This design was run with modified .lib files in place of the original ASAP7 PDK's. Gate delays, capacitances and power were changed (see the excerpt below), so these are not the results of the original ASAP7. The PDK's .lef, .gds and wire RC files are unchanged.

--- config.mk ---
export PLATFORM = asap7
export DESIGN_NAME = fetch_stage
export DESIGN_NICKNAME = d
export VERILOG_FILES = /design/src/rtl/fetch_pkg.sv /design/src/rtl/fetch_fifo.sv /design/src/rtl/fetch_stage.sv
export SDC_FILE = /design/constraint.sdc
export NUM_CORES = 1
export LEC_CHECK = 0
export ABC_CLOCK_PERIOD_IN_PS = 530
export BUFFER_PORTS_ARGS = -buffer_cell BUFx2_ASAP7_75t_R
export CORE_ASPECT_RATIO = 0.7
export CORE_MARGIN = 0.5
export CORE_UTILIZATION = 35
export CORNER = WC
export CTS_CLUSTER_DIAMETER = 10
export DETAILED_ROUTE_END_ITERATION = 8
export GPL_TIMING_DRIVEN = 0
export PLACE_DENSITY = 0.64
export SYNTH_ARGS = -nofsm -noshare
export SYNTH_HDL_FRONTEND = slang
export SYNTH_SLANG_ARGS = --single-unit
export TNS_END_PERCENT = 5
export WC_NLDM_LIB_FILES = /design/modified/asap7sc7p5t_AO_RVT_SS_nldm_211120.lib /design/modified/asap7sc7p5t_INVBUF_RVT_SS_nldm_220122.lib /design/modified/asap7sc7p5t_OA_RVT_SS_nldm_211120.lib /design/modified/asap7sc7p5t_SIMPLE_RVT_SS_nldm_211120.lib /design/modified/asap7sc7p5t_SEQ_RVT_SS_nldm_220123.lib
--- constraint.sdc ---
# times in ps, capacitances in fF
create_clock -name CLK -period 530 [get_ports CLK]
set_input_delay 106 -clock CLK [delete_from_list [all_inputs] [get_ports CLK]]
set_output_delay 106 -clock CLK [all_outputs]
set_load 1 [all_outputs]
--- src/rtl/fetch_pkg.sv ---
// Shared types and constants for the DLX fetch stage.
// Optional feature macro used by the top: FETCH_PERF_CNT_EN.
package fetch_pkg;

   localparam int PC_W   = 32;
   localparam int IR_W   = 32;
   localparam int PC_INC = 4;

   typedef enum logic {
      FETCH = 1'b0,
      DRAIN = 1'b1
   } fetch_state_t;

   typedef struct packed {
      logic [PC_W-1:0] pc;
      logic [IR_W-1:0] ir;
   } fetch_entry_t;

endpackage

--- src/rtl/fetch_fifo.sv ---
// Prefetch FIFO: power-of-two depth, pointers wrap naturally, flush wins over push.
module fetch_fifo #(
   parameter int DEPTH = 2,
   parameter int W     = 64,
   localparam int AW   = $clog2(DEPTH),
   localparam int CW   = AW + 1
) (
   input  logic          clk_i,
   input  logic          rst_i,
   input  logic          push_i,
   input  logic          pop_i,
   input  logic          flush_i,
   input  logic [W-1:0]  din_i,
   output logic [W-1:0]  dout_o,
   output logic          full_o,
   output logic          empty_o,
   output logic [CW-1:0] count_o
);

   logic [W-1:0]  mem_q [DEPTH];
   logic [AW-1:0] wr_q, rd_q;
   logic [CW-1:0] cnt_q;
   logic          do_push, do_pop;

   assign full_o  = (cnt_q == CW'(DEPTH));
   assign empty_o = (cnt_q == '0);
   assign count_o = cnt_q;
   assign dout_o  = mem_q[rd_q];

   // A same-cycle pop is simply absorbed by the flush that follows it.
   assign do_push = push_i && !full_o && !flush_i;
   assign do_pop  = pop_i && !empty_o && !flush_i;

   always_ff @(posedge clk_i or posedge rst_i) begin
      if (rst_i) begin
         wr_q  <= '0;
         rd_q  <= '0;
         cnt_q <= '0;
      end else if (flush_i) begin
         wr_q  <= '0;
         rd_q  <= '0;
         cnt_q <= '0;
      end else begin
         if (do_push) wr_q <= wr_q + 1'b1;
         if (do_pop)  rd_q <= rd_q + 1'b1;
         cnt_q <= cnt_q + CW'(do_push) - CW'(do_pop);
      end
   end

   always_ff @(posedge clk_i) begin
      if (do_push) mem_q[wr_q] <= din_i;
   end

endmodule

--- src/rtl/fetch_stage.sv ---
// DLX fetch stage: PC, IMEM req/ack, prefetch FIFO, redirect with flush.
// Define FETCH_PERF_CNT_EN to add the FETCH_CNT/FLUSH_CNT performance counters.
module fetch_stage
   import fetch_pkg::*;
#(
   parameter int                PC_SIZE      = 32,
   parameter int                IR_SIZE      = 32,
   parameter int                OP_CODE_SIZE = 6,
   parameter int                FUNC_SIZE    = 11,
   parameter int                FIFO_DEPTH   = 2,
   parameter logic [PC_SIZE-1:0] RESET_PC    = '0
) (
   input  logic                    CLK,
   input  logic                    RST,
   output logic                    IMEM_REQ,
   output logic [PC_SIZE-1:0]      IMEM_ADDR,
   input  logic                    IMEM_ACK,
   input  logic [IR_SIZE-1:0]      IMEM_DATA,
   input  logic                    BR_TAKEN,
   input  logic [PC_SIZE-1:0]      BR_TARGET,
   output logic                    IR_VALID,
   input  logic                    IR_READY,
   output logic [IR_SIZE-1:0]      IR,
   output logic [PC_SIZE-1:0]      NPC,
   output logic [OP_CODE_SIZE-1:0] OPCODE,
   output logic [FUNC_SIZE-1:0]    FUNC,
`ifdef FETCH_PERF_CNT_EN
   output logic [31:0]             FETCH_CNT,
   output logic [31:0]             FLUSH_CNT,
`endif
   output fetch_state_t            DBG_STATE
);

   localparam int CW = $clog2(FIFO_DEPTH) + 1;
   localparam int EW = PC_SIZE + IR_SIZE;

   fetch_state_t        state_q, state_d;
   logic [PC_SIZE-1:0]  pc_q, pc_d, tgt_q, tgt_d, br_pc, head_pc;
   logic                req_q, req_d;
   logic                push, pop, full, empty, room;
   logic [CW-1:0]       count;
   logic [EW-1:0]       head;

   assign br_pc = BR_TARGET & ~(PC_SIZE'(PC_INC - 1));
   assign pop   = IR_VALID && IR_READY;
   assign room  = !full || pop || BR_TAKEN;

   always_comb begin
      state_d = state_q;
      pc_d    = pc_q;
      tgt_d   = tgt_q;
      req_d   = req_q;
      push    = 1'b0;
      case (state_q)
         FETCH: begin
            if (req_q) begin
               // REQ drops for one cycle after every ACK.
               if (IMEM_ACK) begin
                  req_d = 1'b0;
                  if (BR_TAKEN) begin
                     pc_d = br_pc;
                  end else begin
                     push = 1'b1;
                     pc_d = pc_q + PC_SIZE'(PC_INC);
                  end
               end else if (BR_TAKEN) begin
                  state_d = DRAIN;
                  tgt_d   = br_pc;
               end
            end else begin
               if (BR_TAKEN) pc_d = br_pc;
               req_d = room;
            end
         end
         DRAIN: begin
            if (BR_TAKEN) tgt_d = br_pc;
            if (IMEM_ACK) begin
               req_d   = 1'b0;
               state_d = FETCH;
               pc_d    = BR_TAKEN ? br_pc : tgt_q;
            end
         end
         default: state_d = FETCH;
      endcase
   end

   always_ff @(posedge CLK or posedge RST) begin
      if (RST) begin
         state_q <= FETCH;
         pc_q    <= RESET_PC;
         tgt_q   <= RESET_PC;
         req_q   <= 1'b0;
      end else begin
         state_q <= state_d;
         pc_q    <= pc_d;
         tgt_q   <= tgt_d;
         req_q   <= req_d;
      end
   end

   fetch_fifo #(
      .DEPTH (FIFO_DEPTH),
      .W     (EW)
   ) u_fifo (
      .clk_i   (CLK),
      .rst_i   (RST),
      .push_i  (push),
      .pop_i   (pop),
      .flush_i (BR_TAKEN),
      .din_i   ({pc_q, IMEM_DATA}),
      .dout_o  (head),
      .full_o  (full),
      .empty_o (empty),
      .count_o (count)
   );

   assign IMEM_REQ  = req_q;
   assign IMEM_ADDR = pc_q;
   assign DBG_STATE = state_q;
   assign IR_VALID  = (count != '0);
   assign head_pc   = head[EW-1 -: PC_SIZE];
   assign IR        = empty ? '0 : head[IR_SIZE-1:0];
   assign NPC       = empty ? '0 : head_pc + PC_SIZE'(PC_INC);
   assign OPCODE    = IR[IR_SIZE-1 -: OP_CODE_SIZE];
   assign FUNC      = IR[FUNC_SIZE-1:0];

`ifdef FETCH_PERF_CNT_EN
   logic [31:0] fetch_cnt_q, flush_cnt_q;

   always_ff @(posedge CLK or posedge RST) begin
      if (RST) begin
         fetch_cnt_q <= '0;
         flush_cnt_q <= '0;
      end else begin
         if (push && fetch_cnt_q != '1)     fetch_cnt_q <= fetch_cnt_q + 32'd1;
         if (BR_TAKEN && flush_cnt_q != '1) flush_cnt_q <= flush_cnt_q + 32'd1;
      end
   end

   assign FETCH_CNT = fetch_cnt_q;
   assign FLUSH_CNT = flush_cnt_q;
`endif

endmodule

--- asap7_excerpts/config.mk ---
# From asap7/config.mk (excerpt)
# The design's config.mk overrides what is set with ?=.
export DONT_USE_CELLS          = *x1p*_ASAP7* *xp*_ASAP7*
export DONT_USE_CELLS          += SDF* ICG*
export IO_PLACER_H             ?= M4
export IO_PLACER_V             ?= M5
export PLACE_DENSITY ?= 0.60
export MIN_ROUTING_LAYER       ?= M2
export MIN_CLK_ROUTING_LAYER   ?= M4
export MAX_ROUTING_LAYER       ?= M7
--- asap7_excerpts/tech.lef ---
# From asap7/lef/asap7_tech_1x_201209.lef (excerpt)
LAYER M1
  TYPE ROUTING ;
  DIRECTION VERTICAL ;
  PITCH 0.036 ;
  WIDTH 0.018 ;
END M1
LAYER M2
  TYPE ROUTING ;
  DIRECTION HORIZONTAL ;
  WIDTH 0.018 ;
  PITCH 0.045 0.036 ;
END M2
LAYER M3
  TYPE ROUTING ;
  DIRECTION VERTICAL ;
  PITCH 0.036 ;
  WIDTH 0.018 ;
END M3
LAYER M4
  TYPE ROUTING ;
  DIRECTION HORIZONTAL ;
  PITCH 0.048 ;
  WIDTH 0.024 ;
END M4
LAYER M5
  TYPE ROUTING ;
  DIRECTION VERTICAL ;
  PITCH 0.048 ;
  WIDTH 0.024 ;
END M5
LAYER M6
  TYPE ROUTING ;
  DIRECTION HORIZONTAL ;
  PITCH 0.064 ;
  WIDTH 0.032 ;
END M6
LAYER M7
  TYPE ROUTING ;
  DIRECTION VERTICAL ;
  PITCH 0.064 ;
  WIDTH 0.032 ;
  TYPE ROUTING ;
  DIRECTION VERTICAL ;
END M7
# From asap7/lef/asap7sc7p5t_28_R_1x_220121a.lef (excerpt)
SITE asap7sc7p5t
  CLASS CORE ;
  SIZE 0.054 BY 0.270 ;
END asap7sc7p5t
--- asap7_excerpts/setRC.tcl ---
# From asap7/setRC.tcl (excerpt)
# kohm/um and fF/um, for estimates until the routed wires are extracted.
set_layer_rc -layer M2 -resistance 4.62311E-02 -capacitance 1.84542E-01
set_layer_rc -layer M3 -resistance 3.63251E-02 -capacitance 1.53955E-01
set_layer_rc -layer M4 -resistance 2.03083E-02 -capacitance 1.89434E-01
set_layer_rc -layer M5 -resistance 1.93005E-02 -capacitance 1.71593E-01
set_layer_rc -layer M6 -resistance 1.18619E-02 -capacitance 1.76146E-01
set_layer_rc -layer M7 -resistance 1.25311E-02 -capacitance 1.47030E-01
set_wire_rc -signal -resistance 3.23151E-02 -capacitance 1.73323E-01
set_wire_rc -clock -resistance 5.13971E-02 -capacitance 1.44549E-01
--- asap7_excerpts/modified/cells.lib ---
/* Modified .lib (not the original ASAP7 values) */
/* An excerpt, not the whole library; the values are the modified ones that the flow read. Cells:
   for some kinds of gate, the type with the most total area after synthesis. It also covers part of
   the worst setup path after synthesis. Delay tables are given for some arcs of that path, cut to
   the rows and columns near its slews and loads. Where several tables fit an arc's edges, the
   slowest sets its delay; tables that set no delay on this path are left out. The other tables are
   samples, cut to their first index points. All files have the units and conditions of the first.
   Everything else is left out. */
/* /design/modified/asap7sc7p5t_AO_RVT_SS_nldm_211120.lib (modified) */
library (asap7sc7p5t_AO_RVT_SS_nldm_211120) {
  delay_model : table_lookup;
  capacitive_load_unit (1,ff);
  leakage_power_unit : "1pW";
  time_unit : "1ps";
  voltage_unit : "1V";
  nom_voltage : 0.63;
  lu_table_template (delay_template_7x7_x1) {
    variable_1 : input_net_transition;
    variable_2 : total_output_net_capacitance;
  }
  power_lut_template (power_template_7x7_x1) {
    variable_1 : input_transition_time;
    variable_2 : total_output_net_capacitance;
  }
  cell (AO21x1_ASAP7_75t_R) {
    area : 0.08748;
    leakage_power () {
      value : 1659.39;
    }
    pin (Y) {
      direction : output;
      function : "(A1 * A2) + (B)";
      timing () {
        related_pin : "B";
        timing_sense : positive_unate;
        timing_type : combinational;
        when : "(!A1 * A2)";
        cell_fall (delay_template_7x7_x1) {
          index_1 ("5, 10");
          index_2 ("1.44, 2.88, 5.76");
          values ( \
            "29.4613, 35.9671, 47.8467", \
            "30.486, 36.9917, 48.8754" \
          );
        }
      }
      internal_power () {
        related_pin : "B";
        when : "(!A1 * !A2)";
        rise_power (power_template_7x7_x1) {
          index_1 ("5, 10");
          index_2 ("0.72, 1.44, 2.88");
          values ( \
            "0.0726593, 0.0750429, 0.0768645", \
            "0.0705546, 0.0730304, 0.0750241" \
          );
        }
      }
    }
    pin (A1) {
      direction : input;
      capacitance : 0.576247;
    }
    pin (A2) {
      direction : input;
      capacitance : 0.591642;
    }
    pin (B) {
      direction : input;
      capacitance : 0.592638;
    }
  }
}
/* /design/modified/asap7sc7p5t_INVBUF_RVT_SS_nldm_220122.lib (modified) */
library (asap7sc7p5t_INVBUF_RVT_SS_nldm_211120) {
  lu_table_template (delay_template_7x7_x1) {
    variable_1 : input_net_transition;
    variable_2 : total_output_net_capacitance;
  }
  cell (BUFx2_ASAP7_75t_R) {
    area : 0.0729;
    leakage_power () {
      value : 1885.9;
    }
    pin (Y) {
      direction : output;
      function : "A";
      timing () {
        related_pin : "A";
        timing_sense : positive_unate;
        timing_type : combinational;
        cell_fall (delay_template_7x7_x1) {
          index_1 ("20, 40, 80");
          index_2 ("2.88, 5.76, 11.52");
          values ( \
            "26.3249, 31.855, 42.0064", \
            "31.2518, 36.76, 46.8061", \
            "39.2357, 44.9558, 55.1624" \
          );
        }
      }
    }
    pin (A) {
      direction : input;
      capacitance : 0.58754;
    }
  }
  cell (INVx1_ASAP7_75t_R) {
    area : 0.04374;
    leakage_power () {
      value : 792.017;
    }
    pin (Y) {
      direction : output;
      function : "!A";
      timing () {
        related_pin : "A";
        timing_sense : negative_unate;
        timing_type : combinational;
        cell_rise (delay_template_7x7_x1) {
          index_1 ("5, 10");
          index_2 ("0.72, 1.44");
          values ( \
            "5.06738, 7.45788", \
            "5.96981, 8.3768" \
          );
        }
      }
    }
    pin (A) {
      direction : input;
      capacitance : 0.549828;
    }
  }
}
/* /design/modified/asap7sc7p5t_OA_RVT_SS_nldm_211120.lib (modified) */
library (asap7sc7p5t_OA_RVT_SS_nldm_211120) {
  lu_table_template (delay_template_7x7_x1) {
    variable_1 : input_net_transition;
    variable_2 : total_output_net_capacitance;
  }
  power_lut_template (power_template_7x7_x1) {
    variable_1 : input_transition_time;
    variable_2 : total_output_net_capacitance;
  }
  cell (OA21x2_ASAP7_75t_R) {
    area : 0.10206;
    leakage_power () {
      value : 3069.69;
    }
    pin (Y) {
      direction : output;
      function : "(A1 * B) + (A2 * B)";
      timing () {
        related_pin : "A1";
        timing_sense : positive_unate;
        timing_type : combinational;
        cell_rise (delay_template_7x7_x1) {
          index_1 ("5, 10");
          index_2 ("1.44, 2.88, 5.76");
          values ( \
            "19.3263, 23.0397, 29.521", \
            "20.3062, 24.0247, 30.5082" \
          );
        }
      }
      internal_power () {
        related_pin : "B";
        when : "(!A1 * A2)";
        rise_power (power_template_7x7_x1) {
          index_1 ("5, 10, 20");
          index_2 ("1.44, 2.88, 5.76");
          values ( \
            "0.121136, 0.126457, 0.131415", \
            "0.119441, 0.124575, 0.129618", \
            "0.116578, 0.121227, 0.126263" \
          );
        }
      }
    }
    pin (A1) {
      direction : input;
      capacitance : 0.533525;
    }
    pin (A2) {
      direction : input;
      capacitance : 0.564641;
    }
    pin (B) {
      direction : input;
      capacitance : 0.552872;
    }
  }
}
/* /design/modified/asap7sc7p5t_SIMPLE_RVT_SS_nldm_211120.lib (modified) */
library (asap7sc7p5t_SIMPLE_RVT_SS_nldm_211120) {
  lu_table_template (delay_template_7x7_x1) {
    variable_1 : input_net_transition;
    variable_2 : total_output_net_capacitance;
  }
  cell (AND2x2_ASAP7_75t_R) {
    area : 0.08748;
    leakage_power () {
      value : 2258.46;
    }
    pin (Y) {
      direction : output;
      function : "(A * B)";
      timing () {
        related_pin : "A";
        timing_sense : positive_unate;
        timing_type : combinational;
        cell_fall (delay_template_7x7_x1) {
          index_1 ("20, 40");
          index_2 ("1.44, 2.88");
          values ( \
            "20.244, 23", \
            "24.5406, 27.2862" \
          );
        }
      }
      timing () {
        related_pin : "B";
        timing_sense : positive_unate;
        timing_type : combinational;
        cell_rise (delay_template_7x7_x1) {
          index_1 ("5, 10, 20");
          index_2 ("1.44, 2.88");
          values ( \
            "16.2383, 19.5352", \
            "17.1925, 20.4881", \
            "19.0602, 22.3468" \
          );
        }
      }
    }
    pin (A) {
      direction : input;
      capacitance : 0.59517;
    }
    pin (B) {
      direction : input;
      capacitance : 0.652216;
    }
  }
  cell (NAND2x1_ASAP7_75t_R) {
    area : 0.08748;
    leakage_power () {
      value : 907.711;
    }
    pin (Y) {
      direction : output;
      function : "(!A) + (!B)";
      timing () {
        related_pin : "A";
        timing_sense : negative_unate;
        timing_type : combinational;
        cell_rise (delay_template_7x7_x1) {
          index_1 ("5, 10");
          index_2 ("0.72, 1.44");
          values ( \
            "9.81253, 12.9239", \
            "10.8904, 14.0285" \
          );
        }
      }
    }
    pin (A) {
      direction : input;
      capacitance : 1.08213;
    }
    pin (B) {
      direction : input;
      capacitance : 1.0816;
    }
  }
  cell (NOR2x1_ASAP7_75t_R) {
    area : 0.08748;
    leakage_power () {
      value : 960.296;
    }
    pin (Y) {
      direction : output;
      function : "(!A * !B)";
      timing () {
        related_pin : "A";
        timing_sense : negative_unate;
        timing_type : combinational;
        cell_rise (delay_template_7x7_x1) {
          index_1 ("5, 10, 20");
          index_2 ("0.72, 1.44, 2.88");
          values ( \
            "11.9924, 15.9915, 23.9024", \
            "13.396, 17.4248, 25.3682", \
            "15.8259, 19.8847, 27.8765" \
          );
        }
      }
    }
    pin (A) {
      direction : input;
      capacitance : 0.921401;
    }
    pin (B) {
      direction : input;
      capacitance : 0.936541;
    }
  }
  cell (OR3x1_ASAP7_75t_R) {
    area : 0.08748;
    leakage_power () {
      value : 841.218;
    }
    pin (Y) {
      direction : output;
      function : "(A) + (B) + (C)";
      timing () {
        related_pin : "A";
        timing_sense : positive_unate;
        timing_type : combinational;
        cell_fall (delay_template_7x7_x1) {
          index_1 ("20, 40");
          index_2 ("0.72, 1.44");
          values ( \
            "28.0974, 31.6886", \
            "31.7008, 35.2697" \
          );
        }
      }
    }
    pin (A) {
      direction : input;
      capacitance : 0.52172;
    }
    pin (B) {
      direction : input;
      capacitance : 0.485358;
    }
    pin (C) {
      direction : input;
      capacitance : 0.485853;
    }
  }
  cell (TIEHIx1_ASAP7_75t_R) {
    area : 0.04374;
    leakage_power () {
      value : 0.801249;
    }
    pin (H) {
      direction : output;
      function : "1";
    }
  }
  cell (XNOR2x2_ASAP7_75t_R) {
    area : 0.16038;
    leakage_power () {
      value : 2591.17;
    }
    pin (Y) {
      direction : output;
      function : "(A * B) + (!A * !B)";
    }
    pin (A) {
      direction : input;
      capacitance : 0.893169;
    }
    pin (B) {
      direction : input;
      capacitance : 0.850203;
    }
  }
  cell (XOR2x2_ASAP7_75t_R) {
    area : 0.16038;
    pin (Y) {
      direction : output;
      function : "(A * !B) + (!A * B)";
      timing () {
        related_pin : "A";
        timing_sense : negative_unate;
        timing_type : combinational;
        when : "B";
        cell_rise (delay_template_7x7_x1) {
          index_1 ("5, 10, 20");
          index_2 ("1.44, 2.88");
          values ( \
            "44.2313, 49.8119", \
            "45.7443, 51.2686", \
            "48.8363, 54.411" \
          );
        }
      }
    }
    pin (A) {
      direction : input;
      capacitance : 0.838782;
    }
    pin (B) {
      direction : input;
      capacitance : 0.892144;
    }
  }
}
/* /design/modified/asap7sc7p5t_SEQ_RVT_SS_nldm_220123.lib (modified) */
library (asap7sc7p5t_SEQ_RVT_SS_nldm_220123) {
  lu_table_template (delay_template_7x7) {
    variable_1 : input_net_transition;
    variable_2 : total_output_net_capacitance;
  }
  power_lut_template (passive_power_template_7x1) {
    variable_1 : input_transition_time;
  }
  cell (DFFASRHQNx1_ASAP7_75t_R) {
    area : 0.37908;
    pin (QN) {
      direction : output;
      function : "IQN";
      timing () {
        related_pin : "CLK";
        timing_sense : non_unate;
        timing_type : rising_edge;
        cell_fall (delay_template_7x7) {
          index_1 ("5, 10");
          index_2 ("2.88, 5.76");
          values ( \
            "81.0373, 97.0663", \
            "82.485, 98.5031" \
          );
        }
      }
    }
    pin (CLK) {
      direction : input;
      capacitance : 0.399263;
    }
    pin (D) {
      direction : input;
      capacitance : 0.485586;
    }
    pin (RESETN) {
      direction : input;
      capacitance : 0.647703;
    }
    pin (SETN) {
      direction : input;
      capacitance : 0.944297;
    }
    ff (IQN,IQNN) {
      clear : "!SETN";
      clocked_on : "CLK";
      next_state : "!D";
      preset : "!RESETN";
    }
  }
  cell (DFFHQNx1_ASAP7_75t_R) {
    area : 0.2916;
    leakage_power () {
      value : 2864.9;
    }
    pin (QN) {
      direction : output;
      function : "IQN";
    }
    pin (CLK) {
      direction : input;
      capacitance : 0.410907;
      internal_power () {
        when : "(!D * !QN)";
        fall_power (passive_power_template_7x1) {
          index_1 ("5, 10");
          values ( \
            "0.541562, 0.539039" \
          );
        }
      }
    }
    pin (D) {
      direction : input;
      capacitance : 0.482748;
    }
    ff (IQN,IQNN) {
      clocked_on : "CLK";
      next_state : "!D";
    }
  }
}
# results with the modified .lib
== Word level (Yosys, flattened, before mapping) ==
Memory sizes are Yosys's and may differ from the RTL's.
Cells that the tools add are included.
W data, S select, Z words.

* RAM bits: 128
* Memories: 1
* Register bits after elaboration: 70
* Input port bits: 69

* Reduce and logical (&&, ||, !) cells: 16
* Bitwise logic cells: 1
* Equality and inequality tests: 6
* $add $sub $neg: 6
* Muxes and demuxes: 31

{| class="wikitable"
|+ Memory list
! memory !! depth !! bits a word !! rd ports !! clocked after Yosys merged registers in !! write ports !! line !! RTL
|-
| u_fifo.mem_q || 2 || 64 || 1 || 0 || 1 || fetch_fifo.sv:20 || <nowiki>logic [W-1:0] mem_q [DEPTH];</nowiki>
|}

{| class="wikitable"
|+ Operators with widths
! operator !! number
|-
| $mux W32 || 10
|-
| $pmux W32 S2 || 2
|-
| $add A32 B3 Y32 const B || 2
|-
| $mux W1 || 16
|-
| $ne A2 B2 Y1 const B || 3
|-
| $ne A3 B3 Y1 const B || 2
|-
| $reduce_bool A2 Y1 || 3
|-
| $logic_and A1 B1 Y1 || 5
|-
| $pmux W1 S2 || 2
|-
| $logic_not A1 Y1 || 3
|-
| $reduce_and A3 Y1 || 1
|-
| $add A1 B1 Y1 const B || 2
|-
| $add A2 B1 Y2 || 1
|-
| $eq A2 B2 Y1 const B || 1
|-
| $logic_not A2 Y1 || 1
|-
| $logic_or A1 B1 Y1 || 2
|-
| $mux W2 || 1
|-
| $reduce_and A2 Y1 || 1
|-
| $sub A2 B1 Y2 || 1
|-
| $not A1 Y1 || 1
|}

== Logic depth before layout (Yosys ltp) ==
* Depth after elaboration: 9
* Mapped depth: 9
* Depth with buffers taken out: 7

== By module ==
From an unflattened synthesis, not the netlist that was laid out.

* Cells, all modules: 1310
* Area, all modules: 168.049 µm²

{| class="wikitable"
|+ By module, submodules not included
! module !! seq. area each (µm²) !! cells each !! area each (µm²) !! instances
|-
| fetch_fifo || 38.841 || 667 || 87.567 || 1
|-
| fetch_stage || 25.019 || 643 || 80.482 || 1
|}

== Worst setup path after synthesis ==
Ideal clock, no wire load.

* Path type: flip-flop to output port
* Start point: reg u_fifo.rd_q
* End point: out NPC[31]
* Stages on the path, launching flop included: 10
* Data arrival time: 398.3 ps
* Path slack: 25.7 ps
* Data required time: 424.0 ps
* Buffers on the path: 2
* Cell sequence: DFFASRHQNx1 -> BUFx2 -> AND2x2 -> AO21x1 -> OR5x1 -> OR4x1 -> BUFx2 -> OR3x1 -> XOR2x2 -> AND2x2

* Word-level cells in the longest chain between the ends: 3

{| class="wikitable"
|+ Ends and longest elaborated chain
! item !! line !! RTL
|-
| from (decl) || fetch_fifo.sv:21 || <nowiki>logic [AW-1:0] wr_q, rd_q;</nowiki>
|-
| from (signal assigned) || fetch_fifo.sv:45 || <nowiki>if (do_pop) rd_q <= rd_q + 1'b1;</nowiki>
|-
| $mem_v2 Z2 W64 || - ||
|-
| $add A32 B3 Y32 || fetch_stage.sv:123 || <nowiki>assign NPC = empty ? '0 : head_pc + PC_SIZE'(PC_INC);</nowiki>
|-
| $mux W32 || fetch_stage.sv:123 ||
|-
| to (decl) || fetch_stage.sv:24 || <nowiki>output logic [PC_SIZE-1:0] NPC,</nowiki>
|}

No other way between the ends.

== Worst setup path in the final report ==
* Start point: reg u_fifo.rd_q
* End point: out NPC[23]

Same word-level chain as after synthesis.

== The excerpt's cells in the synthesized netlist ==
{| class="wikitable"
|+ Cells by type
! cell !! number !! total area (µm²)
|-
| DFFHQNx1 || 128 || 37.325
|-
| DFFASRHQNx1 || 70 || 26.536
|-
| AO21x1 || 178 || 15.571
|-
| OA21x2 || 119 || 12.145
|-
| NAND2x1 || 137 || 11.985
|-
| BUFx2 || 105 || 7.654
|-
| NOR2x1 || 82 || 7.173
|-
| AND2x2 || 75 || 6.561
|-
| OR3x1 || 55 || 4.811
|-
| INVx1 || 96 || 4.199
|-
| XNOR2x2 || 17 || 2.726
|-
| XOR2x2 || 9 || 1.443
|-
| TIEHIx1 || 1 || 0.044
|-
| types not in the excerpt (24) || 173 || 19.537
|-
| total || 1245 || 157.712
|}

== Cell delays on the worst setup path before layout ==
Ideal clock, no wire load.

* Path type: flip-flop to output port
* Clock arrival at the launching flip-flop: 0.0 ps

{| class="wikitable"
|+ Arc by arc
! cell !! pins !! transitions !! input slew (ps) !! load capacitance (fF) !! arc delay (ps)
|-
| DFFASRHQNx1 || CLK -> QN || rise -> fall || 0.0 || 3.99 || 85.8
|-
| BUFx2 || A -> Y || fall -> fall || 55.0 || 5.69 || 39.7
|-
| AND2x2 || A -> Y || fall -> fall || 25.2 || 0.59 || 19.7
|-
| AO21x1 || B -> Y || fall -> fall || 6.7 || 1.95 || 32.1
|-
| OR5x1 || E -> Y || fall -> fall || 22.2 || 0.50 || 46.7
|-
| OR4x1 || D -> Y || fall -> fall || 15.4 || 2.55 || 47.4
|-
| BUFx2 || A -> Y || fall -> fall || 26.6 || 7.10 || 35.8
|-
| OR3x1 || A -> Y || fall -> fall || 29.4 || 0.84 || 30.4
|-
| XOR2x2 || A -> Y || fall -> rise || 13.1 || 0.65 || 43.7
|-
| AND2x2 || B -> Y || rise -> rise || 13.7 || 1.00 || 16.9
|}

* Data arrival time: 398.3 ps
* Data required time: 424.0 ps
* Path slack: 25.7 ps

# results with the modified .lib
==> summary.md <==
| Metric | Value |
|---|---|
| Fin crit share | `1.11` |
| Tot Pwr | `0.00201 W` |
| Layout cell share with drive strength beyond 1 | `0.414` |
| First-pass GRT wire length | `6030 um` |
| GRT Max-Usage Layer | `M2` |
| Mapped Cells | `1245` |
| Max Transition Viols Final | `0` |
| Worst VDD drop | `0.00392 V` |
| GRT Resource Usage Total | `0.0986` |
| Routed wire length | `4060 um` |
| I/O Buffers | `181` |
| Critical-path cell list | `BUFx6f -> BUFx12f -> AND2x4 -> AO21x2 -> OR5x1 -> OR4x1 -> NOR2x1 -> XNOR2x2 -> AOI21x1 -> BUFx2` |
| IO Count | `185` |
| CTS Buf Count | `17` |
| DRC Markers | `0` |
| # setup viols final | `18` |
| Inserted Diodes | `0` |
| CP delay by family, top | `simple AND/OR/NAND/NOR gates` |
| CTS Buffer Depth | `2` |
| GR Util M4 | `0.0260` |
| Clock latency on the worst-skew pair | `86 ps` |
| Min Tclk post-route | `586 ps` |
| Cell Pwr Density | `10600 nW/um^2` |
| Cell with the most instances after synthesis | `AO21x1` |
| RSZ-0062 raised after global routing | `yes` |
| Drt wl/cell | `2.38 um` |
| Synth top area share | `0.237` |
| Global route total overflow | `0` |
| Clk_skew | `10.9 ps` |
| Async set-or-reset flop fraction in the synthesized netlist | `0.354` |
| Worst slew margin | `0.612` |
| First-pass DRT Iterations | `4` |
| Dpl hpwl | `3130 um` |
| Worst R2R Path Depth | `9` |
| Reg clk slew, reported paths | `15 ps` |
| Netlist cell types | `37` |
| Status | `finished, violations left` |
| Vias in the first global route | `10727` |
| M3 global-route usage | `0.166` |
| Failing checks | `setup timing` |
| Placed cells | `1659` |
| WP depth | `10` |
| Post-synth top cells | `AO21x1, NAND2x1, DFFHQNx1` |
| Largest fanout on the critical path | `8` |
| Worst path bufs/invs | `3` |
| Max Fclk | `1.71 GHz` |
| Chip height | `18.8 um` |
| FP Rows | `65` |
| CTS root buf | `BUFx8` |
| Worst setup margin | `-56.2 ps` |
| CP startpoint kind | `register` |
| Yosys warns | `1` |
| Placeable Area | `444 um^2` |
| CTS H-tree lvls | `4` |
| # clock sinks | `198` |
| CP Data Required Time | `424 ps` |
| Arrival @ worst endpoint | `480 ps` |
| Layout Nets | `1598` |
| Initial DRC Count | `232` |
| Synthesized area | `158 um^2` |
| Chip width | `26.4 um` |
| CP peak stage delay | `71 ps` |
| Mean Syn Cell Area | `0.127 um^2` |
| Grt M2 use | `0.272` |
| Tightest Pin Transition | `124 ps` |
| Initial core utilization | `0.355` |
| Final Hold Viols | `0` |
| FF+latch count, synth | `198` |
| Lkg Pwr | `2260 nW` |
| CP Capture Type | `primary output` |
| Hold Crit Class | `in -> async` |
| Yosys top cell by area | `DFFHQNx1` |
| Layout area overhead | `20.8%` |
| Vias post-DR | `12253` |
| Hold_buf cts | `0` |
| Setup CP Type | `reg -> out` |
| Core Util, Final | `0.429` |
| DRT antenna net count | `0` |
| Max-capacitance violation count | `0` |
| Vias per cell | `7.19` |
| WHS | `40.6 ps` |
| DIE AREA | `495 um^2` |
| Slowest CP cell | `DFFASRHQNx1` |
| CTS tree | `done` |
| Fin cells | `1705` |
| Routability cong. | `0.574` |
| Seq/Total Area, Yosys | `0.405` |
| Synth area leaders | `DFFHQNx1, DFFASRHQNx1, AO21x1` |
| Final setup TNS | `-665 ps` |
| Largest net degree at the start of global routing | `40` |
| Ys flop type | `DFFHQNx1` |
-- stage by stage --
stage | worst slack, ps | area, um^2
6_report | -56.2 | 191
5_1_grt | -69.7 | 191
4_1_cts | -57.7 | 190
3_5_place_dp | -33.1 | 179
3_3_place_gp | -32.1 | 179
2_1_floorplan | 25.7 | 161
-- cells in the final DEF, fill, tap and decap left out, drive strengths merged, types with 10 or more instances in the layout --
cell type / netlist / routed
AND2: 75 / 75
AND3: 27 / 27
AO21: 179 / 179
AOI21: 10 / 10
BUF: 107 / 321
DFFASRHQN: 70 / 70
DFFHQN: 128 / 128
INV: 96 / 102
NAND2: 137 / 137
NOR2: 82 / 82
OA21: 119 / 119
OA211: 55 / 55
OAI21: 23 / 23
OR2: 15 / 15
OR3: 55 / 55
OR4: 10 / 10
TIEHI: 1 / 70
XNOR2: 18 / 18
-- cell families after synthesis --
kind of cell	after synthesis	synth area share
compound gates	407	0.261
buf+inv	203	0.0766
xor+xnor	27	0.0275
simple gates	409	0.229
flops	198	0.405
other cells	1	0.000277
-- per-layer routing --
layer	share of wire	wire length (um)	up-vias
M7	0	0	-
M1	-	-	4645
M5	0.025	101	0
M2	0.45	1810	6666
M6	0	0	0
M4	0.12	481	119
M3	0.41	1670	823
-- area by class of cell --
type                       count  area, um^2
tap                          163        4.75
sequential                   198        63.9
timing repair buffer         197        15.1
buffer                       106        8.65
clock buffer                  18        5.45
inverter                      96        4.23
fill                        2382         254
multi-input combinational    843        81.9
clock inverter                14        3.47
tie                           70        3.06
-- worst reg2reg max path, delay by kind of cell (launching register included) --
kind                   cells  stage delay (ps)
AOI/OAI and AO/OA          2               51
buffers and inverters      2               50
DFF                        1              101
and+or+nand+nor            5              227
-- registers in the layout (all words and copies together) (netlist names) --
signal	cells
IMEM_ADDR	32
u_fifo.count_o	2
DBG_STATE	1
u_fifo.rd_q	1
u_fifo.mem_q	128
tgt_q	32
u_fifo.wr_q	1
IMEM_REQ	1
-- final timing paths --
kind                                  to  slack (ps)     startpoint
hold reg to reg            IMEM_ADDR[14]          66  IMEM_ADDR[14]
setup reg to reg           IMEM_ADDR[29]          70   IMEM_ADDR[2]
min in group CLK               tgt_q[14]          44  BR_TARGET[14]
hold / removal                 tgt_q[28]          41            RST
max in group asynchronous  IMEM_ADDR[24]         391            RST
setup / recovery                 NPC[23]         -56    u_fifo.rd_q
-- what timing repair did --
item | CTS | global route
setup buffers | 10 | 4
pin swaps | 11 | 7
gates resized for setup | 37 | 22
gates cloned | 1 | 0
endpoints found under the setup margin | 76 | 68
hold endpoints to repair | 0 | 0
-- power breakdown --
group	internal [W]	switching, W
clock	0.000184	0.000165
combinational	0.000406	0.000386
sequential	0.000743	0.000126
total	0.00133	0.000678
(Power assumes the default switching activity.)
